`src/rtl/cpu_pkg.sv`:
```
// cpu_pkg -- shared definitions for the fetch slice.
//   fetch_state_e    : fetch FSM states (idle after reset, running, draining stale responses)
//   DEFAULT_ADDR_W   : default instruction address width
//   DEFAULT_DATA_W   : default instruction word width
//   DEFAULT_RESET_PC : default first fetch address after reset
package cpu_pkg;

    localparam int unsigned DEFAULT_ADDR_W   = 32;
    localparam int unsigned DEFAULT_DATA_W   = 32;
    localparam logic [63:0] DEFAULT_RESET_PC = 64'h0;

    typedef enum logic [1:0] {
        FETCH_IDLE,
        FETCH_RUN,
        FETCH_FLUSH
    } fetch_state_e;

endpackage

```
`src/rtl/fetch_unit_if.sv`:
```
// fetch_unit_if -- memory request/response, decode and redirect signals of the fetch unit.
//   master : fetch unit side (drives mem_req_*, inst_valid/inst_data/inst_pc)
//   slave  : environment side (memory, decode, branch unit)
interface fetch_unit_if
    import cpu_pkg::*;
#(
    parameter int unsigned ADDR_W = DEFAULT_ADDR_W,
    parameter int unsigned DATA_W = DEFAULT_DATA_W
);

    logic              mem_req_valid;
    logic              mem_req_ready;
    logic [ADDR_W-1:0] mem_req_addr;
    logic              mem_resp_valid;
    logic [DATA_W-1:0] mem_resp_data;
    logic              inst_valid;
    logic              inst_ready;
    logic [DATA_W-1:0] inst_data;
    logic [ADDR_W-1:0] inst_pc;
    logic              redirect_valid;
    logic [ADDR_W-1:0] redirect_pc;

    modport master (
        output mem_req_valid, mem_req_addr, inst_valid, inst_data, inst_pc,
        input  mem_req_ready, mem_resp_valid, mem_resp_data, inst_ready,
               redirect_valid, redirect_pc
    );

    modport slave (
        input  mem_req_valid, mem_req_addr, inst_valid, inst_data, inst_pc,
        output mem_req_ready, mem_resp_valid, mem_resp_data, inst_ready,
               redirect_valid, redirect_pc
    );

endinterface

```
`src/rtl/fetch_fifo.sv`:
```
// fetch_fifo -- prefetch buffer, DEPTH entries (power of two) of WIDTH bits.
//   clk, rst : clock, synchronous active-high reset
//   clr      : synchronous clear (drops all entries)
//   wr_en    : push wr_data (accepted when not full, or when popping in the same cycle)
//   rd_en    : pop head (ignored when empty); rd_data shows the head
//   empty    : no entries; count : number of entries (0..DEPTH)
module fetch_fifo #(
    parameter int unsigned WIDTH = 64,
    parameter int unsigned DEPTH = 4
) (
    input  logic                     clk,
    input  logic                     rst,
    input  logic                     clr,
    input  logic                     wr_en,
    input  logic [WIDTH-1:0]         wr_data,
    input  logic                     rd_en,
    output logic [WIDTH-1:0]         rd_data,
    output logic                     empty,
    output logic [$clog2(DEPTH):0]   count
);

    localparam int unsigned PTR_W = $clog2(DEPTH);
    localparam int unsigned CNT_W = PTR_W + 1;

    logic [WIDTH-1:0] mem [DEPTH];
    logic [PTR_W-1:0] wr_ptr, rd_ptr;
    logic             do_wr, do_rd, full;

    assign empty = (count == '0);
    assign full  = (count == CNT_W'(DEPTH));
    assign do_rd = rd_en && !empty;
    // A push into a full buffer is fine when the head leaves in the same cycle.
    assign do_wr = wr_en && (!full || do_rd);
    assign rd_data = mem[rd_ptr];

    always_ff @(posedge clk) begin
        if (do_wr) begin
            mem[wr_ptr] <= wr_data;
        end
    end

    always_ff @(posedge clk) begin
        if (rst || clr) begin
            wr_ptr <= '0;
            rd_ptr <= '0;
            count  <= '0;
        end else begin
            if (do_wr) begin
                wr_ptr <= wr_ptr + PTR_W'(1);
            end
            if (do_rd) begin
                rd_ptr <= rd_ptr + PTR_W'(1);
            end
            unique case ({do_wr, do_rd})
                2'b10:   count <= count + CNT_W'(1);
                2'b01:   count <= count - CNT_W'(1);
                default: count <= count;
            endcase
        end
    end

endmodule

```
`src/rtl/fetch_unit.sv`:
```
// fetch_unit -- instruction prefetcher with in-order memory interface and redirect support.
//   clk, rst      : clock, synchronous active-high reset
//   bus (master)  : mem_req_* request channel, mem_resp_* response channel,
//                   inst_* decode channel, redirect_valid/redirect_pc
//   perf_fetched  : (FETCH_PERF_EN only) instruction transfers, wrapping
//   perf_flushed  : (FETCH_PERF_EN only) discarded responses + cleared buffer entries, wrapping
// Optional feature macro: FETCH_PERF_EN.
module fetch_unit
    import cpu_pkg::*;
#(
    parameter int unsigned       ADDR_W   = DEFAULT_ADDR_W,
    parameter int unsigned       DATA_W   = DEFAULT_DATA_W,
    parameter int unsigned       DEPTH    = 4,
    parameter logic [ADDR_W-1:0] RESET_PC = ADDR_W'(DEFAULT_RESET_PC)
) (
    input  logic        clk,
    input  logic        rst,
    fetch_unit_if.master bus
`ifdef FETCH_PERF_EN
    ,
    output logic [31:0] perf_fetched,
    output logic [31:0] perf_flushed
`endif
);

    localparam int unsigned CNT_W = $clog2(DEPTH) + 1;
    localparam int unsigned ENT_W = ADDR_W + DATA_W;

    fetch_state_e      state, state_next;
    logic [ADDR_W-1:0] fetch_pc, fetch_pc_next;
    logic [CNT_W-1:0]  inflight, inflight_next;
    logic [CNT_W-1:0]  fifo_count;
    logic              fifo_empty, fifo_wr, fifo_clr;
    logic [ENT_W-1:0]  fifo_rd_data;
    logic              req_valid, inst_fire, resp_live, has_room;
    logic [ADDR_W-1:0] resp_pc;

    // Responses with nothing outstanding (e.g. stale ones after reset) are ignored.
    assign resp_live = bus.mem_resp_valid && (inflight != '0);
    assign has_room  = ({1'b0, inflight} + {1'b0, fifo_count}) < (CNT_W + 1)'(DEPTH);
    // In RUN all outstanding requests are consecutive words ending at fetch_pc-4,
    // so the oldest one (the one answering now) sits inflight words behind fetch_pc.
    assign resp_pc   = fetch_pc - (ADDR_W'(inflight) << 2);

    always_comb begin
        state_next    = state;
        fetch_pc_next = fetch_pc;
        inflight_next = inflight;
        req_valid     = 1'b0;
        fifo_wr       = 1'b0;
        fifo_clr      = 1'b0;
        if (bus.redirect_valid) begin
            fifo_clr      = 1'b1;
            fetch_pc_next = bus.redirect_pc & ~ADDR_W'(3);
            inflight_next = inflight - CNT_W'(resp_live);
            if (state == FETCH_IDLE) begin
                state_next = FETCH_RUN;
            end else begin
                state_next = (inflight_next != '0) ? FETCH_FLUSH : FETCH_RUN;
            end
        end else begin
            unique case (state)
                FETCH_IDLE: state_next = FETCH_RUN;
                FETCH_RUN: begin
                    req_valid = has_room && !rst;
                    fifo_wr   = resp_live;
                end
                FETCH_FLUSH: begin
                    if (resp_live && inflight == CNT_W'(1)) begin
                        state_next = FETCH_RUN;
                    end
                end
                default: state_next = FETCH_IDLE;
            endcase
            inflight_next = inflight + CNT_W'(req_valid && bus.mem_req_ready)
                                     - CNT_W'(resp_live);
            if (req_valid && bus.mem_req_ready) begin
                fetch_pc_next = fetch_pc + ADDR_W'(4);
            end
        end
    end

    always_ff @(posedge clk) begin
        if (rst) begin
            state    <= FETCH_IDLE;
            fetch_pc <= RESET_PC;
            inflight <= '0;
        end else begin
            state    <= state_next;
            fetch_pc <= fetch_pc_next;
            inflight <= inflight_next;
        end
    end

    assign bus.mem_req_valid = req_valid;
    assign bus.mem_req_addr  = fetch_pc;
    assign bus.inst_valid    = !fifo_empty && !bus.redirect_valid && !rst;
    assign bus.inst_pc       = fifo_rd_data[ENT_W-1:DATA_W];
    assign bus.inst_data     = fifo_rd_data[DATA_W-1:0];
    assign inst_fire         = bus.inst_valid && bus.inst_ready;

    fetch_fifo #(
        .WIDTH (ENT_W),
        .DEPTH (DEPTH)
    ) u_fifo (
        .clk     (clk),
        .rst     (rst),
        .clr     (fifo_clr),
        .wr_en   (fifo_wr),
        .wr_data ({resp_pc, bus.mem_resp_data}),
        .rd_en   (inst_fire),
        .rd_data (fifo_rd_data),
        .empty   (fifo_empty),
        .count   (fifo_count)
    );

`ifdef FETCH_PERF_EN
    logic resp_drop;
    assign resp_drop = resp_live && (bus.redirect_valid || state == FETCH_FLUSH);

    always_ff @(posedge clk) begin
        if (rst) begin
            perf_fetched <= '0;
            perf_flushed <= '0;
        end else begin
            if (inst_fire) begin
                perf_fetched <= perf_fetched + 32'd1;
            end
            perf_flushed <= perf_flushed + 32'(resp_drop)
                            + (fifo_clr ? 32'(fifo_count) : 32'd0);
        end
    end
`endif

endmodule

```
`src/flat_wrapper.sv`:
```
// flat-port wrapper written by rule: the top's interface ports become plain ports
module fetch_unit_flat import cpu_pkg::*;
#(
    parameter int unsigned       ADDR_W   = DEFAULT_ADDR_W,
    parameter int unsigned       DATA_W   = DEFAULT_DATA_W,
    parameter int unsigned       DEPTH    = 4,
    parameter logic [ADDR_W-1:0] RESET_PC = ADDR_W'(DEFAULT_RESET_PC)
)
  (clk, rst, bus_mem_req_valid, bus_mem_req_addr, bus_inst_valid, bus_inst_data, bus_inst_pc, bus_mem_req_ready, bus_mem_resp_valid, bus_mem_resp_data, bus_inst_ready, bus_redirect_valid, bus_redirect_pc);
  fetch_unit_if #(.ADDR_W(ADDR_W), .DATA_W(DATA_W)) bus_i ();
  input  logic clk;
  input  logic rst;
  output wire logic [$bits(bus_i.mem_req_valid)-1:0] bus_mem_req_valid;
  output wire logic [$bits(bus_i.mem_req_addr)-1:0] bus_mem_req_addr;
  output wire logic [$bits(bus_i.inst_valid)-1:0] bus_inst_valid;
  output wire logic [$bits(bus_i.inst_data)-1:0] bus_inst_data;
  output wire logic [$bits(bus_i.inst_pc)-1:0] bus_inst_pc;
  input wire logic [$bits(bus_i.mem_req_ready)-1:0] bus_mem_req_ready;
  input wire logic [$bits(bus_i.mem_resp_valid)-1:0] bus_mem_resp_valid;
  input wire logic [$bits(bus_i.mem_resp_data)-1:0] bus_mem_resp_data;
  input wire logic [$bits(bus_i.inst_ready)-1:0] bus_inst_ready;
  input wire logic [$bits(bus_i.redirect_valid)-1:0] bus_redirect_valid;
  input wire logic [$bits(bus_i.redirect_pc)-1:0] bus_redirect_pc;
  assign bus_mem_req_valid = bus_i.mem_req_valid;
  assign bus_mem_req_addr = bus_i.mem_req_addr;
  assign bus_inst_valid = bus_i.inst_valid;
  assign bus_inst_data = bus_i.inst_data;
  assign bus_inst_pc = bus_i.inst_pc;
  assign bus_i.mem_req_ready = bus_mem_req_ready;
  assign bus_i.mem_resp_valid = bus_mem_resp_valid;
  assign bus_i.mem_resp_data = bus_mem_resp_data;
  assign bus_i.inst_ready = bus_inst_ready;
  assign bus_i.redirect_valid = bus_redirect_valid;
  assign bus_i.redirect_pc = bus_redirect_pc;
  fetch_unit #(.ADDR_W(ADDR_W), .DATA_W(DATA_W), .DEPTH(DEPTH), .RESET_PC(RESET_PC)) u_core (.clk(clk), .rst(rst), .bus(bus_i));
endmodule
```
`config.mk`:
```
export PLATFORM = ihp-sg13g2
export DESIGN_NAME = fetch_unit_flat
export DESIGN_NICKNAME = d
export VERILOG_FILES = /design/src/rtl/cpu_pkg.sv /design/src/rtl/fetch_unit_if.sv /design/src/rtl/fetch_fifo.sv /design/src/rtl/fetch_unit.sv /design/src/flat_wrapper.sv
export SDC_FILE = /design/constraint.sdc
export NUM_CORES = 1
export LEC_CHECK = 0
export ABC_CLOCK_PERIOD_IN_PS = 2000
export BUFFER_PORTS_ARGS = -buffer_cell sg13g2_buf_2
export CAP_MARGIN = 0
export CORE_ASPECT_RATIO = 0.6
export CORE_UTILIZATION = 58
export DETAILED_ROUTE_END_ITERATION = 7
export GPL_ROUTABILITY_DRIVEN = 0
export PLACE_DENSITY = 0.82
export SLEW_MARGIN = 20
export SYNTH_ARGS = -nofsm -noshare
export SYNTH_HDL_FRONTEND = slang
export SYNTH_SLANG_ARGS = --single-unit
export TNS_END_PERCENT = 1
```
`constraint.sdc`:
```
create_clock -name clk -period 2 [get_ports clk]
set_clock_uncertainty 0.1 [all_clocks]
set_input_delay 0.2 -clock clk [delete_from_list [all_inputs] [get_ports clk]]
set_output_delay 0.2 -clock clk [all_outputs]
set_load 0.005 [all_outputs]
```
==> key figures, run 1 <==
GRT
  – First-pass GRT wire length: a little over 70 mm
  – Remaining Overflow, GRT: 0
  – Initial antenna violation count: 0
  – Largest net degree at the start of global routing: 9
  – Vias in the first global route: 10.3k
  – Total GRT Usage: 10.0%

Job
  – Max-cap violations: 0

Clock tree
  – Worst skew pair latency: slightly above 300 ps
  – TritonCTS buffer count: 46
  – Clock tree from TritonCTS: built
  – Root buffer cell: buf_8
  – Clk buf depth: 3
  – Clk slew on worst S/H paths: around 30 ps
  – CTS sink count: approximately 300
  – H-tree level count: 3

Worst setup path
  – Crit path max fanout: 8
  – Critical path arrival: 1930 ps
  – Worst path required time: between 2000 and 2500 ps
  – Startpoint types: register
  – R2R depth: 7
  – Crit path capture type: register
  – Critical path class: reg -> reg

Logic synthesis
  – Syn Inst Count: around 1.1k
  – Mapped Area: 26000 um^2
  – Syn_area_per_cell: 24.5 um^2
  – Top post-synthesis cells by area: dfrbpq_1 (55%), mux2_1 (18%), mux4_1 (9.1%)
  – Ys Warns: 1
  – Commonest cells post-synth: dfrbpq_1 (292), mux2_1 (254), mux4_1 (62)
  – Post-synthesis sequential area ratio: 55.1%
  – Yosys reg bits: 292
  – Yosys cell types: 36
  – Post-synthesis xor/xnor area fraction: 3.19%
  – Mux cell area share after synthesis: a little over a quarter
  – Top-count cell post-synth: dfrbpq_1
  – Synth area leader: dfrbpq_1
  – Largest family of logic cells by synthesized area: multiplexers
  – Post-synthesis simple-gate area fraction: under 10%
  – Area share of the largest cell type after synthesis: 55.1%
  – Post-synthesis compound-gate area fraction: about 2.3%
  – Top_reg_cell synth: dfrbpq_1

Timing
  – Slew Limit Fails: 0
  – Final Setup Violations: 0
  – Max Clk Rate: 0.544 GHz
  – Period utilization: 91.8%
  – Rel. slew slack: 86.1%
  – Worst hold slack: 40.4 ps
  – Tightest Pin Transition: 349 ps
  – Number of max-fanout violations in the final report: 0
  – Hold Vio Cnt, Final: 0
  – RSZ-0062 raised after global routing: false
  – Setup TNS: 0 ps
  – Post-route minimum period: around 1800 ps

Floorplan
  – Core ar.: 43300 um^2
  – TAP cells: 0
  – Ports: 168
  – Initial core utilization: 60.0%
  – Die width: 308 um
  – Total die area: approximately 60000 um^2
  – Die height: 199 um
  – Rows: 42

Detailed routing
  – Metal2 wire length: 25.5 mm
  – First-pass iteration count of the detailed router: 4
  – DRT iter0 DRCs: 404
  – DRT antenna net count: 0
  – Wire length on Metal3: 21.2 mm
  – Routed WL: 47.2 mm
  – DRC viols: 0
  – Via density: 5.73
  – Metal4 wire len: 547 um
  – Via count: a little over 9k
  – WL/cell: 29.1 um

Worst hold path
  – WHS Path Cells: 4
  – Tightest Hold Check Type: in -> reg

Place
  – DPL Wire Length: 35.2 mm
  – Buffers added on ports: about 160

Finish
  – Fin nets: approximately 1.7k
  – Share of cells above drive strength 1: 16.1%
  – Area of the multi-input gates: 10500 um^2
  – Area grow syn2layout: 24.6%
  – FF+latch area: ~14000 um^2
  – # diodes: 0
  – Fill cells: 1684
  – Final core area utilization: 74.7%

Power and ir drop
  – VDD IR-drop max: 5.30 mV
  – Total Power: 0.0139 W
  – Lkg Pwr: 929 nW
  – Pwr dens: roughly 430 nW/um^2

Status
  – Result of the run: completed
[path summary, 6_finish.rpt]
path	from	end	slack, ps
max	u_core.inflight[1]	u_core.u_fifo.mem[2][54]	160
min reg2reg	u_core.u_fifo.mem[0][60]	u_core.u_fifo.mem[0][60]	210
max reg2reg	u_core.inflight[1]	u_core.u_fifo.mem[2][54]	160
min	bus_redirect_valid	u_core.u_fifo.count[2]	40
[repair_timing]
action,CTS,global route
hold buffers,58,0
resized for setup,0,1
endpoints found under the hold margin,136,0
endpoints found under the setup margin,0,20
setup buffers,0,1
[placed cells by master (no fill, tap or decap), drive strengths merged]
| cell type | instances |
|---|---|
| or3 | 6 |
| nor3 | 25 |
| mux4 | 62 |
| dlygate4sd3 | 58 |
| xor2 | 39 |
| nor4 | 24 |
| xnor2 | 18 |
| nand3b | 1 |
| or4 | 3 |
| a22oi | 8 |
| nor2b | 13 |
| tiehi | 292 |
| or2 | 14 |
| inv | 15 |
| and2 | 4 |
| buf | 311 |
| nand2b | 15 |
| and4 | 2 |
| tielo | 4 |
| nand3 | 18 |
| nand2 | 56 |
| nor2 | 23 |
| nand4 | 8 |
| o21ai | 28 |
| a21o | 1 |
| dfrbpq | 292 |
| a21oi | 27 |
| mux2 | 254 |
| and3 | 1 |
[critical path: stages, from the launching register on]
cell and delay [ps]:
dfrbpq_1 280, nand2b_2 100, o21ai_1 210, o21ai_1 250, buf_2 200, nor4_2 170, xor2_1 250, mux2_1 160
[sequential cells by signal, summed over array words and instances, names as in the netlist, named ones only]
| name | cells |
|---|---|
| u_core.bus.mem_req_addr | 30 |
| u_core.inflight | 3 |
| u_core.state | 2 |
| u_core.u_fifo.count | 3 |
| u_core.u_fifo.mem | 248 |
| u_core.u_fifo.rd_ptr | 2 |
| u_core.u_fifo.wr_ptr | 2 |
[layer usage]
metal	track usage, %	up-vias	share of wire, %
Metal1	-	4925	-
Metal2	23.9	4243	54
Metal3	16.8	114	45
Metal4	0.112	4	1.2
Metal5	0	-	0.011
[layout make-up]
class | count | area share [%]
sequential | 292 | 44.2
multi-input combinational | 650 | 32.4
timing repair buffer | 320 | 10.2
tie | 296 | 6.64
clock buffer | 49 | 6.27
inverter | 14 | 0.236
clock inverter | 1 | 0.0337
[where the power goes]
part           internal (W)  switching, W  total [W]
clock network       0.00323       0.00169    0.00492
registers           0.00814     0.0000853    0.00823
logic              0.000416      0.000354   0.000770
total                0.0118       0.00213     0.0139
[per-stage QoR]
| stage | instance area [um^2] | instances | setup slack [ps] |
|---|---|---|---|
| 6_report | 32300 | 1622 | 163 |
| 5_1_grt | 32300 | 1622 | 5.05 |
| 4_1_cts | 32300 | 1621 | 77.4 |
| 3_5_place_dp | 29400 | 1513 | 128 |
| 3_3_place_gp | 29400 | 1513 | 198 |
| 2_1_floorplan | 28100 | 1355 | 553 |
[cells by family after synthesis]
logic type / Yosys count
buffers and inverters: 117
flip-flops: 292
other: 2
XOR/XNOR: 57
AO/OA/AOI/OAI: 64
AND/OR/NAND/NOR: 213
multiplexers: 316
Note: power is estimated with default switching activity, not from simulation.
==> run 2: changes to the inputs <==
--- a/config.mk
+++ b/config.mk
@@ -10,9 +10,11 @@
 export CAP_MARGIN = 0
 export CORE_ASPECT_RATIO = 0.6
 export CORE_UTILIZATION = 58
+export CTS_CLUSTER_SIZE = 4
 export DETAILED_ROUTE_END_ITERATION = 7
 export GPL_ROUTABILITY_DRIVEN = 0
 export PLACE_DENSITY = 0.82
+export SETUP_SLACK_MARGIN = 0.5
 export SLEW_MARGIN = 20
 export SYNTH_ARGS = -nofsm -noshare
 export SYNTH_HDL_FRONTEND = slang
==> run 2 against run 1 <==
The flow now finishes with violations (max-fanout violations). Cell count rose by 7.8%. Clock power rose by 92%. Hold slack improved by 85 ps. Clock-buffer cell count rose by 48. Cell area rose by 12%. Critical path type unchanged. Flip-flop and latch count did not move. Global-route usage rose by 1.1 points. Non-clock buffer count rose by 79. Largest power group is now the clock network.
==> key figures, run 2 (synthesized netlist as in run 1, its figures left out) <==
Status
  – Result of the run: finished with violations
  – Failing checks: max-fanout violations

Clock tree
  – Root buffer cell: buf_8
  – Clock tree from TritonCTS: built
  – Clk slew on worst S/H paths: 20 ps
  – Clk buf depth: 3
  – TritonCTS buffer count: 90
  – Worst skew pair latency: 400 ps
  – CTS sink count: 292
  – H-tree level count: 4

GRT
  – Largest net degree at the start of global routing: 17
  – Remaining Overflow, GRT: 0
  – Initial antenna violation count: 0
  – First-pass GRT wire length: 80.1 mm
  – Total GRT Usage: 11.2%
  – Vias in the first global route: ~11k

Detailed routing
  – Via count: 10.1k
  – DRT iter0 DRCs: approximately 450
  – DRT antenna net count: 0
  – Routed WL: 53.7 mm
  – First-pass iteration count of the detailed router: 4
  – Via density: 5.79
  – WL/cell: 30.7 um
  – DRC viols: 0

Finish
  – Largest register by flop count: u_core.u_fifo.mem
  – # diodes: 0
  – Area grow syn2layout: 39.2%
  – Most common cell after layout, fill and taps aside: tiehi
  – Share of cells above drive strength 1: 24.1%
  – Max reg flops: 248
  – Leading cell types in the layout, fill and taps excluded: tiehi (292), dfrbpq_1 (272), mux2_1 (254), buf_2 (199), buf_16 (99)
  – Fin nets: 1813

Worst setup path
  – Critical path arrival: 1800 ps
  – Startpoint types: register
  – Crit path max fanout: 8
  – Crit path capture type: register
  – Critical path class: reg -> reg
  – Worst path required time: approximately 2200 ps

Power and ir drop
  – VDD IR-drop max: between 10 and 15 mV
  – Lkg Pwr: slightly above 800 nW
  – Pwr dens: 513 nW/um^2

Timing
  – Number of max-fanout violations in the final report: 1
  – Rel. slew slack: around 90%
  – Final WS setup: 379 ps
  – Max Clk Rate: about 0.62 GHz
  – Setup TNS: 0 ps
  – Worst hold slack: ~130 ps
  – Period utilization: 81.1%
  – RSZ-0062 raised after global routing: true
  – Tightest Pin Transition: between 200 and 300 ps
  – Hold Vio Cnt, Final: 0
  – Post-route minimum period: 1620 ps
  – Slew Limit Fails: 0
  – Final Setup Violations: 0

Job
  – Max-cap violations: 0

Place
  – Pre-CTS worst setup slack: between 100 and 150 ps
  – DPL Wire Length: 35.2 mm
  – Buffers added on ports: about 160

Floorplan
  – Rows: 42
  – TAP cells: 0
  – Total die area: slightly above 60000 um^2
  – Die width: 308 um
  – Die height: 199 um
  – Initial core utilization: 60.0%
  – Ports: 168
  – Core ar.: 43300 um^2

Worst hold path
  – Tightest Hold Check Type: in -> reg
run 2: final timing paths:
path                              start                         end  slack (ps)  depth (start not counted)
max          u_core.bus.mem_req_addr[8]    u_core.u_fifo.mem[1][61]         380                          9
min                                 rst  u_core.bus.mem_req_addr[7]         130                          3
max reg2reg  u_core.bus.mem_req_addr[8]    u_core.u_fifo.mem[1][61]         380                          9
min reg2reg     u_core.u_fifo.mem[1][5]     u_core.u_fifo.mem[1][5]         210                          1
run 2: power by group:
| part | internal (W) | switching (W) |
|---|---|---|
| clock network | 0.00697 | 0.00247 |
| logic | 0.000461 | 0.000395 |
| registers | 0.00816 | 0.0000904 |
run 2: routing by layer:
metal   track usage, %  routed length (um)
Metal3            17.9               22900
Metal4           0.119                1250
Metal5               0                  50
Metal2            27.6               29500
run 2: final cells by class:
cell class                      count  area (um^2)
Inverter                           14         76.2
Multi-Input combinational cell    650        10700
Tie cell                          296         2150
Fill cell                        1293         7150
Sequential cell                   292        14300
Clock buffer                       97         4380
Timing Repair Buffer              399         4530
run 2: worst max-delay path: stages, from the launching register on:
cell and delay [ps]:
dfrbpq_2 180, nor4_2 190, and2_1 140, o21ai_1 60
buf_4 100, buf_4 110, nor4_2 160, xor2_1 240
buf_1 130, mux2_1 90
run 2: timing repair:
| item | 4_1_cts | 5_1_grt |
|---|---|---|
| hold endpoints to repair | 161 | 0 |
| endpoints found under the setup margin | 332 | 335 |
| pin swaps | 35 | 25 |
| hold buffers | 67 | 0 |
| gates cloned | 0 | 0 |
| setup buffers | 44 | 27 |
| resized for setup | 120 | 30 |
run 2: per-stage QoR:
step | power (W) | util (%) | instance area, um^2 | instances
after floorplan | 0.00870 | - | 28100 | 1355
after global placement | 0.00896 | 67.8 | 29400 | 1513
after detailed placement | 0.00898 | 67.8 | 29400 | 1513
after CTS | 0.0185 | 82.6 | 35800 | 1721
after global routing | 0.0189 | 83.5 | 36100 | 1748
final | 0.0185 | 83.5 | 36100 | 1748
==> run 3: changes to the inputs <==
--- a/config.mk
+++ b/config.mk
@@ -5,15 +5,16 @@
 export SDC_FILE = /design/constraint.sdc
 export NUM_CORES = 1
 export LEC_CHECK = 0
-export ABC_CLOCK_PERIOD_IN_PS = 2000
+export ABC_AREA = 1
+export ABC_CLOCK_PERIOD_IN_PS = 1450
 export BUFFER_PORTS_ARGS = -buffer_cell sg13g2_buf_2
 export CAP_MARGIN = 0
 export CORE_ASPECT_RATIO = 0.6
-export CORE_UTILIZATION = 58
+export CORE_UTILIZATION = 53
 export CTS_CLUSTER_SIZE = 4
 export DETAILED_ROUTE_END_ITERATION = 7
 export GPL_ROUTABILITY_DRIVEN = 0
-export PLACE_DENSITY = 0.82
+export PLACE_DENSITY = 0.79
 export SETUP_SLACK_MARGIN = 0.5
 export SLEW_MARGIN = 20
 export SYNTH_ARGS = -nofsm -noshare
==> constraint.sdc (replaced) <==
create_clock -name clk -period 1.45 [get_ports clk]
set_clock_uncertainty 0.1 [all_clocks]
set_input_delay 0.145 -clock clk [delete_from_list [all_inputs] [get_ports clk]]
set_output_delay 0.145 -clock clk [all_outputs]
set_load 0.005 [all_outputs]
==> run 3 against run 2 <==
The run ends with max-fanout violations, negative setup slack unresolved. Global-route usage grew 2.2 points. Hold slack gained 3.1 ps. Flip-flop and latch count is the same. Cell count grew 36%. Total power grew 46%. Die area grew 7.1%. First-iteration DRC count grew to 3.2 times the previous value. Synthesized area shrank 1.0%. Non-clock buffer count grew 199. Largest cell class unchanged. Largest power group unchanged.
==> key figures, run 3 <==
Detailed routing
  – Metal4 wire len: 6.96 mm
  – Routed WL: 75.8 mm
  – Via count: 14.9k
  – Via density: ~6.3
  – DRT iter0 DRCs: 1416
  – Metal2 wire length: 38.5 mm
  – First-pass iteration count of the detailed router: 5
  – Wire length on Metal3: roughly 30 mm
  – WL/cell: 32.0 um
  – DRT antenna net count: 0
  – DRC viols: 0

Worst setup path
  – Worst Setup EP: u_core.bus.mem_req_addr[29]
  – Delay-heaviest family, CP: simple AND/OR/NAND/NOR gates
  – Worst reg2reg startpoint: u_core.bus.mem_req_addr[2]
  – Worst setup path start: u_core.bus.mem_req_addr[2]
  – Crit path capture type: register
  – Crit path max fanout: 4
  – Max incr delay on CP: about 230 ps
  – Critical path arrival: roughly 2700 ps
  – Worst path required time: 1530 ps
  – Crit path buf inv count: 3
  – Levels on crit path: 16
  – Startpoint types: register
  – Sequence of cells on the critical path: buf_8, nand2_2, nor3_2, nand4_1, nor3_2, nand4_1, nor3_2, nand4_1, nor3_2, nand4_1, nor3_2, buf_1, inv_2, o21ai_1, nand3_1, a21oi_1
  – Slowest cell on crit path: nand4_1
  – R2R Setup Slk: -1160 ps
  – Critical path class: reg -> reg
  – R2R depth: 16
  – FF-to-FF End: u_core.bus.mem_req_addr[29]
  – Most repeated library cell on the critical path: nor3_2

Logic synthesis
  – Post-synthesis sequential area ratio: 55.7%
  – Yosys cell types: 32
  – Yosys reg bits: 292
  – Synth area leader: dfrbpq_1
  – Syn_area_per_cell: 17.2 um^2
  – Area share of the largest cell type after synthesis: 55.7%
  – Top-count cell post-synth: dfrbpq_1
  – Top post-synthesis cells by area: dfrbpq_1 (56%), a21oi_1 (10%), mux2_1 (8.5%)
  – Mapped Area: 25700 um^2
  – Commonest cells post-synth: dfrbpq_1 (292), a21oi_1 (291), nand2_1 (179)
  – Ys Warns: 1
  – Top_reg_cell synth: dfrbpq_1
  – Syn Inst Count: 1491

Finish
  – # diodes: 0
  – Most common cell after layout, fill and taps aside: tiehi
  – Area grow syn2layout: 51.7%
  – Fin nets: roughly 2.4k
  – Max reg flops: 248
  – Final core area utilization: 82.6%
  – Largest register by flop count: u_core.u_fifo.mem
  – Post-route cell area: 39000 um^2
  – Leading cell types in the layout, fill and taps excluded: tiehi (292), a21oi_1 (284), dfrbpq_1 (264), buf_2 (223), buf_1 (187)
  – Share of cells above drive strength 1: between 20% and 30%

Clock tree
  – TritonCTS buffer count: 90
  – Root buffer cell: buf_16
  – H-tree level count: 4
  – Clk buf depth: 3
  – Clk slew on worst S/H paths: ~20 ps
  – CTS sink count: 292
  – Worst skew pair latency: between 300 and 400 ps
  – Clock tree from TritonCTS: built

Power and ir drop
  – Comb power frac: just over 7%
  – Psw: 0.00486 W
  – VDD IR-drop max: 10.3 mV
  – Clock power frac: 49.3%
  – Pwr dens: 694 nW/um^2
  – Share of power burned in registers: about 44%
  – Pint: 0.0222 W
  – Lkg Pwr: 959 nW
  – Switching Fraction: ~18%

Timing
  – Final Setup Violations: 303
  – Setup TNS: -111500 ps
  – Final WS setup: -1160 ps
  – Post-route minimum period: between 2000 and 3000 ps
  – Hold Vio Cnt, Final: 0
  – RSZ-0062 raised after global routing: true
  – Period utilization: 180%
  – Slew Limit Fails: 0
  – Number of max-fanout violations in the final report: 1
  – Max Clk Rate: 0.383 GHz
  – Tightest Pin Transition: ~320 ps
  – Rel. slew slack: 87.1%

Place
  – DPL Wire Length: 42.6 mm
  – Placed cell area: 31700 um^2
  – Buffers added on ports: 161
  – Pre-CTS worst setup slack: -884 ps

GRT
  – Total GRT Usage: between 10% and 20%
  – First-pass GRT wire length: 103 mm
  – Initial antenna violation count: 0
  – Vias in the first global route: approximately 14k
  – Largest net degree at the start of global routing: 17
  – Remaining Overflow, GRT: 0

Floorplan
  – Core ar.: 47200 um^2
  – TAP cells: 0
  – Initial core utilization: 54.5%
  – Rows: 44
  – Die height: 206 um
  – Ports: approximately 170
  – Total die area: approximately 66000 um^2
  – Die width: ~320 um

Status
  – Failing checks: max-fanout violations, negative setup slack
  – Result of the run: finished with violations

Job
  – Max-cap violations: 0

Worst hold path
  – Tightest Hold Check Type: in -> reg
## run 3: what timing repair did
| action | CTS | global route |
|---|---|---|
| gates cloned | 0 | 0 |
| endpoints found under the setup margin | 381 | 380 |
| setup buffers | 23 | 9 |
| pin swaps | 18 | 44 |
| endpoints found under the hold margin | 158 | 0 |
| hold buffers | 63 | 0 |
| gates resized for setup | 194 | 114 |
## run 3: layout make-up
| cell class | instances | area, um^2 |
|---|---|---|
| clock buffers | 101 | 4430 |
| inverters | 92 | 553 |
| tie cells | 296 | 2150 |
| flip-flops and latches | 292 | 14400 |
| multi-input cells | 993 | 10200 |
| fillers | 1438 | 8210 |
| repair buffers | 598 | 7300 |
## run 3: cell families after synthesis
kind of cell	after synthesis	share of synthesized area (%)
AND/OR/NAND/NOR	438	13.3
other	2	0.0565
flip-flops	292	55.7
AO/OA/AOI/OAI	405	15.0
multiplexers	120	8.48
XOR/XNOR	30	1.70
buffers and inverters	204	5.83
## run 3: worst min-delay path: stages
cell and delay (ps):
buf_2 60, nand2_2 50, buf_8 80, inv_8 30, nor2_1 90, nor3_2 50
## run 3: worst min-delay path by stage
stage	from	to	slack (ps)	cells past startpoint
CTS	rst	u_core.bus.mem_req_addr[3]	90	4
detailed placement	u_core.u_fifo.mem[0][26]	u_core.u_fifo.mem[0][26]	190	2
global placement	u_core.u_fifo.mem[0][29]	u_core.u_fifo.mem[0][29]	190	2
floorplan	bus_redirect_pc[10]	u_core.bus.mem_req_addr[10]	160	2
global route	rst	u_core.state[0]	120	4
finish	bus_inst_ready	register	130	6
## run 3: power by group through the flow
| stage | Combinational (W) | Clock (W) | Sequential, W |
|---|---|---|---|
| 6_report | 0.00192 | 0.0133 | 0.0118 |
| 3_5_place_dp | 0.00152 | 0 | 0.0118 |
| 2_1_floorplan | 0.000797 | 0 | 0.0118 |
| 4_1_cts | 0.00171 | 0.0132 | 0.0118 |
| 3_3_place_gp | 0.00148 | 0 | 0.0118 |
| 5_1_grt | 0.00209 | 0.0137 | 0.0118 |
## run 3: layer usage
layer	share of wire (%)	up-vias	track usage [%]
Metal5	0.14	-	0.0104
Metal1	-	6795	-
Metal4	9.2	16	0.291
Metal2	51	7086	35.1
Metal3	40	979	19.9
## run 3: metrics by stage
stage	hold WS (ps)	cells	power, W
floorplan	159	1785	0.0126
global placement	191	2172	0.0133
detailed placement	193	2176	0.0133
CTS	88.6	2363	0.0266
global route	115	2372	0.0276
finish	128	2372	0.0270
